File: config.mk
export PLATFORM = asap7
export DESIGN_NAME = op_mem_arbiter
export DESIGN_NICKNAME = d
export VERILOG_FILES = /design/src/rtl/op_mem_arbiter.sv
export SDC_FILE = /design/constraint.sdc
export NUM_CORES = 1
export LEC_CHECK = 0
export ABC_AREA = 1
export BUFFER_PORTS_ARGS = -buffer_cell BUFx2_ASAP7_75t_R
export CAP_MARGIN = 20
export CORE_UTILIZATION = 46
export CORNER = TC
export CTS_CLUSTER_DIAMETER = 30
export DETAILED_ROUTE_END_ITERATION = 8
export GPL_ROUTABILITY_DRIVEN = 0
export GPL_TIMING_DRIVEN = 0
export MAX_ROUTING_LAYER = M5
export PLACE_DENSITY = 0.81
export SYNTH_ARGS = -nofsm -noshare
export SYNTH_HDL_FRONTEND = slang
export SYNTH_SLANG_ARGS = --single-unit
File: constraint.sdc
# times in ps, capacitances in fF
create_clock -name i_clk -period 210 [get_ports i_clk]
set_input_delay 21 -clock i_clk [delete_from_list [all_inputs] [get_ports i_clk]]
set_output_delay 21 -clock i_clk [all_outputs]
set_load 1 [all_outputs]
File: src/rtl/op_mem_arbiter.sv
// Round-robin two-port arbiter/sequencer for the output-peripheral register window (addr[15:11]==WIN_TAG).
// Writes occupy 2 cycles, reads 3. Define OP_ARB_ERR_EN to add out-of-window error outputs.
module op_mem_arbiter #(
  parameter int         DATA_W  = 32,
  parameter int         ADDR_W  = 32,
  parameter logic [4:0] WIN_TAG = 5'b01110
) (
  input  logic              i_clk,
  input  logic              i_rst,
  input  logic              i_req0,
  input  logic              i_we0,
  input  logic [ADDR_W-1:0] i_addr0,
  input  logic [DATA_W-1:0] i_wdata0,
  output logic              o_gnt0,
  output logic              o_rvalid0,
  output logic [DATA_W-1:0] o_rdata0,
  input  logic              i_req1,
  input  logic              i_we1,
  input  logic [ADDR_W-1:0] i_addr1,
  input  logic [DATA_W-1:0] i_wdata1,
  output logic              o_gnt1,
  output logic              o_rvalid1,
  output logic [DATA_W-1:0] o_rdata1,
  output logic              o_mem_wren,
  output logic [ADDR_W-1:0] o_mem_addr,
  output logic [DATA_W-1:0] o_mem_wdata,
  input  logic [DATA_W-1:0] i_mem_rdata,
`ifdef OP_ARB_ERR_EN
  output logic              o_err0,
  output logic              o_err1,
  output logic              o_err_any,
`endif
  output logic              o_busy
);

  typedef enum logic [1:0] {S_IDLE, S_ISSUE, S_RESP} state_t;

  state_t            r_state, w_state_nxt;
  logic              r_ptr;    // port favoured on a tie
  logic              r_sel, r_we, r_inwin;
  logic              r_gnt0, r_gnt1, r_rvalid0, r_rvalid1, r_mem_wren;
  logic [ADDR_W-1:0] r_mem_addr;
  logic [DATA_W-1:0] r_mem_wdata, r_rdata0, r_rdata1;
  logic              w_any_req, w_pick, w_pick_we, w_pick_inwin;
  logic [ADDR_W-1:0] w_pick_addr;
  logic [DATA_W-1:0] w_pick_wdata;
`ifdef OP_ARB_ERR_EN
  logic              r_err0, r_err1, r_err_any;
`endif

  always_comb begin
    w_state_nxt  = r_state;
    w_any_req    = i_req0 | i_req1;
    w_pick       = (i_req0 && i_req1) ? r_ptr : i_req1;
    w_pick_we    = w_pick ? i_we1    : i_we0;
    w_pick_addr  = w_pick ? i_addr1  : i_addr0;
    w_pick_wdata = w_pick ? i_wdata1 : i_wdata0;
    w_pick_inwin = (w_pick_addr[15:11] == WIN_TAG);
    case (r_state)
      S_IDLE:  if (w_any_req) w_state_nxt = S_ISSUE;
      S_ISSUE: w_state_nxt = r_we ? S_IDLE : S_RESP;
      S_RESP:  w_state_nxt = S_IDLE;
      default: w_state_nxt = S_IDLE;
    endcase
  end

  always_ff @(posedge i_clk) begin
    if (!i_rst) r_state <= S_IDLE;
    else        r_state <= w_state_nxt;
  end

  // Outputs are registered on the edge entering the state in which they must be visible.
  always_ff @(posedge i_clk) begin
    if (!i_rst) begin
      r_ptr       <= 1'b0;
      r_sel       <= 1'b0;
      r_we        <= 1'b0;
      r_inwin     <= 1'b0;
      r_gnt0      <= 1'b0;
      r_gnt1      <= 1'b0;
      r_rvalid0   <= 1'b0;
      r_rvalid1   <= 1'b0;
      r_mem_wren  <= 1'b0;
      r_mem_addr  <= '0;
      r_mem_wdata <= '0;
      r_rdata0    <= '0;
      r_rdata1    <= '0;
`ifdef OP_ARB_ERR_EN
      r_err0      <= 1'b0;
      r_err1      <= 1'b0;
      r_err_any   <= 1'b0;
`endif
    end else begin
      r_gnt0     <= 1'b0;
      r_gnt1     <= 1'b0;
      r_rvalid0  <= 1'b0;
      r_rvalid1  <= 1'b0;
      r_mem_wren <= 1'b0;
`ifdef OP_ARB_ERR_EN
      r_err0     <= 1'b0;
      r_err1     <= 1'b0;
`endif
      case (r_state)
        S_IDLE: begin
          if (w_any_req) begin
            r_sel       <= w_pick;
            r_we        <= w_pick_we;
            r_inwin     <= w_pick_inwin;
            r_mem_addr  <= w_pick_addr;
            r_mem_wdata <= w_pick_wdata;
            r_mem_wren  <= w_pick_we & w_pick_inwin;
            if (w_pick_we) begin
              r_gnt0 <= ~w_pick;
              r_gnt1 <= w_pick;
`ifdef OP_ARB_ERR_EN
              r_err0    <= ~w_pick & ~w_pick_inwin;
              r_err1    <= w_pick & ~w_pick_inwin;
              r_err_any <= r_err_any | ~w_pick_inwin;
`endif
            end
          end
        end
        S_ISSUE: begin
          if (r_we) begin
            r_ptr <= ~r_sel;
          end else begin
            if (r_sel) r_rdata1 <= r_inwin ? i_mem_rdata : '0;
            else       r_rdata0 <= r_inwin ? i_mem_rdata : '0;
            r_gnt0    <= ~r_sel;
            r_gnt1    <= r_sel;
            r_rvalid0 <= ~r_sel;
            r_rvalid1 <= r_sel;
`ifdef OP_ARB_ERR_EN
            r_err0    <= ~r_sel & ~r_inwin;
            r_err1    <= r_sel & ~r_inwin;
            r_err_any <= r_err_any | ~r_inwin;
`endif
          end
        end
        S_RESP:  r_ptr <= ~r_sel;
        default: ;
      endcase
    end
  end

  assign o_gnt0      = r_gnt0;
  assign o_gnt1      = r_gnt1;
  assign o_rvalid0   = r_rvalid0;
  assign o_rvalid1   = r_rvalid1;
  assign o_rdata0    = r_rdata0;
  assign o_rdata1    = r_rdata1;
  assign o_mem_wren  = r_mem_wren;
  assign o_mem_addr  = r_mem_addr;
  assign o_mem_wdata = r_mem_wdata;
  assign o_busy      = (r_state != S_IDLE);
`ifdef OP_ARB_ERR_EN
  assign o_err0      = r_err0;
  assign o_err1      = r_err1;
  assign o_err_any   = r_err_any;
`endif

endmodule

After elaboration in Yosys (flattened, before gate mapping)
Index checks and enable logic that the tools add are counted.
W data, S select, Z words.
- input port bits: 166
- register bits: 139
- reductions and logical operators: 10
- bitwise gates (word level): 5
- muxes and demuxes: 18
- equal/unequal tests: 5
- operators with widths (cell ; number):
    $mux W32 ; 3
    $mux W1 ; 9
    $reduce_and A3 Y1 ; 3
    $pmux W1 S2 ; 3
    $reduce_and A2 Y1 ; 3
    $eq A5 B4 Y1 const B ; 1
    $mux W2 ; 2
    $ne A2 B2 Y1 const B ; 2
    $pmux W2 S2 ; 1
    $reduce_bool A2 Y1 ; 2
    $not A1 Y1 ; 3
    $eq A2 B1 Y1 const B ; 1
    $eq A2 B2 Y1 const B ; 1
    $logic_not A2 Y1 ; 1
    $and A1 B1 Y1 ; 1
    $logic_and A1 B1 Y1 ; 1
    $or A1 B1 Y1 ; 1

Logic depth before layout (Yosys ltp)
- depth in word-level cells: 6
- gate-level depth with buffers: 10

Worst setup path before layout
No wires, ideal clock.
- path kind: register to register
- from: register r_state[1]
- to: register r_rdata0[26], in the netlist o_rdata0[26]
- path buffers: 1
- stages on the path, launching flop included: 7
- setup slack: -32.4 ps
- arrival: 223.9 ps
- data required time: 191.5 ps
- cells stage by stage: DFFHQNx1 > INVx1 > NOR2x1 > AND3x1 > BUFx2 > OA21x2 > OA21x2
- word-level cells in the longest chain between the ends: 2
- RTL lines (item ; RTL line ; text):
    from (decl) ; 38 ; state_t r_state, w_state_nxt;
    from (signal assigned) ; 69 ; else r_state <= w_state_nxt;
    $eq A2 B1 Y1 ; 103 ; case (r_state)
    $reduce_and A3 Y1 (no source line) ; -- ;
    to (signal assigned) ; 128 ; else r_rdata0 <= r_inwin ? i_mem_rdata : '0;
    to (decl) ; 43 ; logic [DATA_W-1:0] r_mem_wdata, r_rdata0, r_rdata1;
No other way between the ends.
A chain may end at the register's enable or synchronous reset.

Final worst setup path
- from: register r_state[1]
- to: register r_mem_wdata[13], in the netlist o_mem_wdata[13]
- word-level cells in the longest chain between the ends: 2
- RTL lines (item ; RTL line ; text):
    $logic_not A2 Y1 ; 103 ;
    $reduce_and A2 Y1 (no source line) ; -- ;
    to (signal assigned) ; 110 ; r_mem_wdata <= w_pick_wdata;
    to (decl) ; 43 ;
No other way between the ends.

==> flow_summary.ini <==
[timing]
fin_ws_ps = -37.9
rsz0062_at_grt = yes
slew_viol_final = 0
setup_violations = 139
fin_setup_tns_ps = -4032
hold_viol_final = 0
slew_headroom = 0.770
min_period_over_period = 1.18
clock_skew_ps = 6.63
fmax_mhz = 4030
period_needed_ps = 248
worstMarginPinSlew_ps = 73.7

[logic_synthesis]
synth_cells = 756
synth_area_per_cell_um2 = 0.127
yosysSeqAreaShare = 0.421
synth-async-reset-ratio = 0
synth_nets = 922
syn-cell-area_um2 = 96.4
ys_seq_elements = 139
yosys_warnings = 1
synth_cell_types = 26
ys.flop_type = DFFHQNx1

[grt]
grt_pass1_wl_um = 4780
grt_max_degree = 17
grtUsageTotal = 0.183
grt_overflow = 0
grt_pass1_vias = 9457

[clock_network]
cts_max_path_buffers = 2
clk_latency_ps = 86
clkSlewWorstSetupHoldPaths_ps = 20
cts_tree = built
cts_root_buf = BUFx4
h-tree-depth = 4
cts_buffers = 17
clock-sinks = 139

[drt]
drtAntennaViolNets = 0
viasPerCell = 6.58
drtIter0Drc = 108
drcViolationCount = 0
totalWireLength_um = 4000
dr.pass1.iters = 4
routedWlPerCell_um = 2.44
dr_total_vias = 10800

[worst_setup_path]
critPathTopFamily = buffers and inverters
critPathMaxStageDelay_ps = 71
crit_path_start_kind = flip-flop
crit_slowest_cell = DFFHQNx1
worst-path-buf-inv = 4
critical_path_class = flip-flop to flip-flop
crit_arrival_ps = 316
path_cells = NAND2x2 > NOR2x2 > OAI21x1 > BUFx6f > INVx8 > BUFx12f > BUFx12f > OAI21x1 > OAI22x1
crit_fanout = 5
endpoint_kind = flip-flop
worst_ep_required_time_ps = 278

[power]
ir_drop_mv = 6.98
p_leak_nw = 168
power_w = 0.00261
power_density_mw_per_mm2 = 15200

[outcome]
violations = setup timing
outcome = complete, but fails checks

[worst_hold_path]
min_path_type = primary input to flip-flop

[placed_design]
post-dp-hpwl_um = 1930
place_ws_ps = -40.4
io_buffers = 297

[job]
maxCapViolations = 0

[floorplan]
dieArea_um2 = 271
start_util = 0.467
die_h_um = 16.5
die_x_um = 16.5
rows = 53
coreArea_um2 = 206
boundaryPins = 300

[finish]
nets = 1683
area_growth_syn_to_layout_pct = 78.2
drive_above_1_share = 0.663
diodes = 0
registers in the layout, indices dropped and copies added (netlist names):
register and flops:
o_mem_addr 32, o_mem_wdata 32, o_rdata0 32, o_rdata1 32, r_state 2, o_gnt0 1
o_gnt1 1, o_mem_wren 1, o_rvalid0 1, o_rvalid1 1, r_inwin 1, r_ptr 1
r_sel 1, r_we 1
tightest hold or removal path, stage by stage:
cell and delay (ps):
BUFx2 17, INVx1 11, NAND3x1 11, NAND2x1 14, BUFx2 21, OAI22x1 9
through the flow:
step	utilization	cells	area (um2)	hold slack, ps
final	0.833	1636	172	6.21
after global routing	0.833	1636	172	2.50
after CTS	0.767	1475	158	-43.8
after detailed placement	0.598	1159	123	46.0
after global placement	0.598	1159	123	45.7
after floorplan	-	756	98.6	27.8
final timing paths:
check             slack [ps]  cells after the start              end    startpoint
setup / recovery         -38                      9  o_mem_wdata[13]    r_state[1]
hold / removal             6                      6   o_mem_addr[12]   i_addr1[12]
setup reg to reg         -38                      9  o_mem_wdata[13]    r_state[1]
hold reg to reg           52                      1     o_rdata0[21]  o_rdata0[21]
what timing repair did:
action	CTS	global route
gates cloned	13	1
gates resized for setup	130	43
hold buffers	247	151
setup buffers	25	16
endpoints found under the setup margin	137	143
pin swaps	31	51
hold endpoints to repair	137	63
power by group:
group | internal (W) | switching, W | total (W)
sequential | 0.000890 | 0.0000433 | 0.000934
combinational | 0.000426 | 0.000363 | 0.000789
clock | 0.000488 | 0.000397 | 0.000884
cell families (layout without fill, tap and decap cells):
logic type | after synthesis | count (layout) | share of synthesized area
compound gates | 243 | 243 | 0.306
simple gates | 162 | 162 | 0.153
buf+inv | 212 | 986 | 0.120
flops | 139 | 139 | 0.421
cell type report:
class                   count  area (um2)
fillers                   694        34.5
repair inverters            1       0.117
repair buffers            744        58.8
clock buffers              20        4.45
clock inverters            12        2.42
multi-input cells         405        47.5
plain buffers              48        7.46
flip-flops and latches    139        40.5
well taps                 106        3.09
inverters                 161        7.36
layout by cell type, fill, tap and decap left out, types with 21 or more instances in the layout:
cell / count
OAI22x1: 39
BUFx3: 21
OR3x1: 24
BUFx6f: 30
AOI211x1: 22
OAI21x1: 47
AND2x2: 24
NOR2x2: 44
BUFx12f: 31
INVx1: 154
NOR2x1: 44
DFFHQNx1: 139
OA21x2: 85
BUFx2: 706
cell usage after synthesis (3+ instances only):
library cell	number	area [um2]
AND2x2	26	2.27
NAND3x1	4	0.642
AOI211x1	22	3.85
BUFx2	35	2.55
BUFx3	12	1.05
AOI21x1	9	1.05
INVx2	4	0.233
DFFHQNx1	139	40.5
OR3x1	24	2.10
INVx1	156	6.82
AO21x1	13	1.14
OAI21x1	47	5.48
NAND2x2	3	0.437
NOR2x1	87	7.61
AO22x1	26	3.41
OAI22x1	39	5.69
OA21x2	85	8.68
NAND2x1	13	1.14
metal layers:
layer	track usage	vias up	part of all wire	wire length, um
M3	0.294	1046	0.50	1990
M2	0.279	5514	0.30	1200
M1	-	3953	-	-
M5	0.0475	0	0.070	278
M4	0.0655	257	0.13	534
M7	-	-	0	0
M6	-	0	0	0
Note: power is estimated with default switching activity, not from simulation.
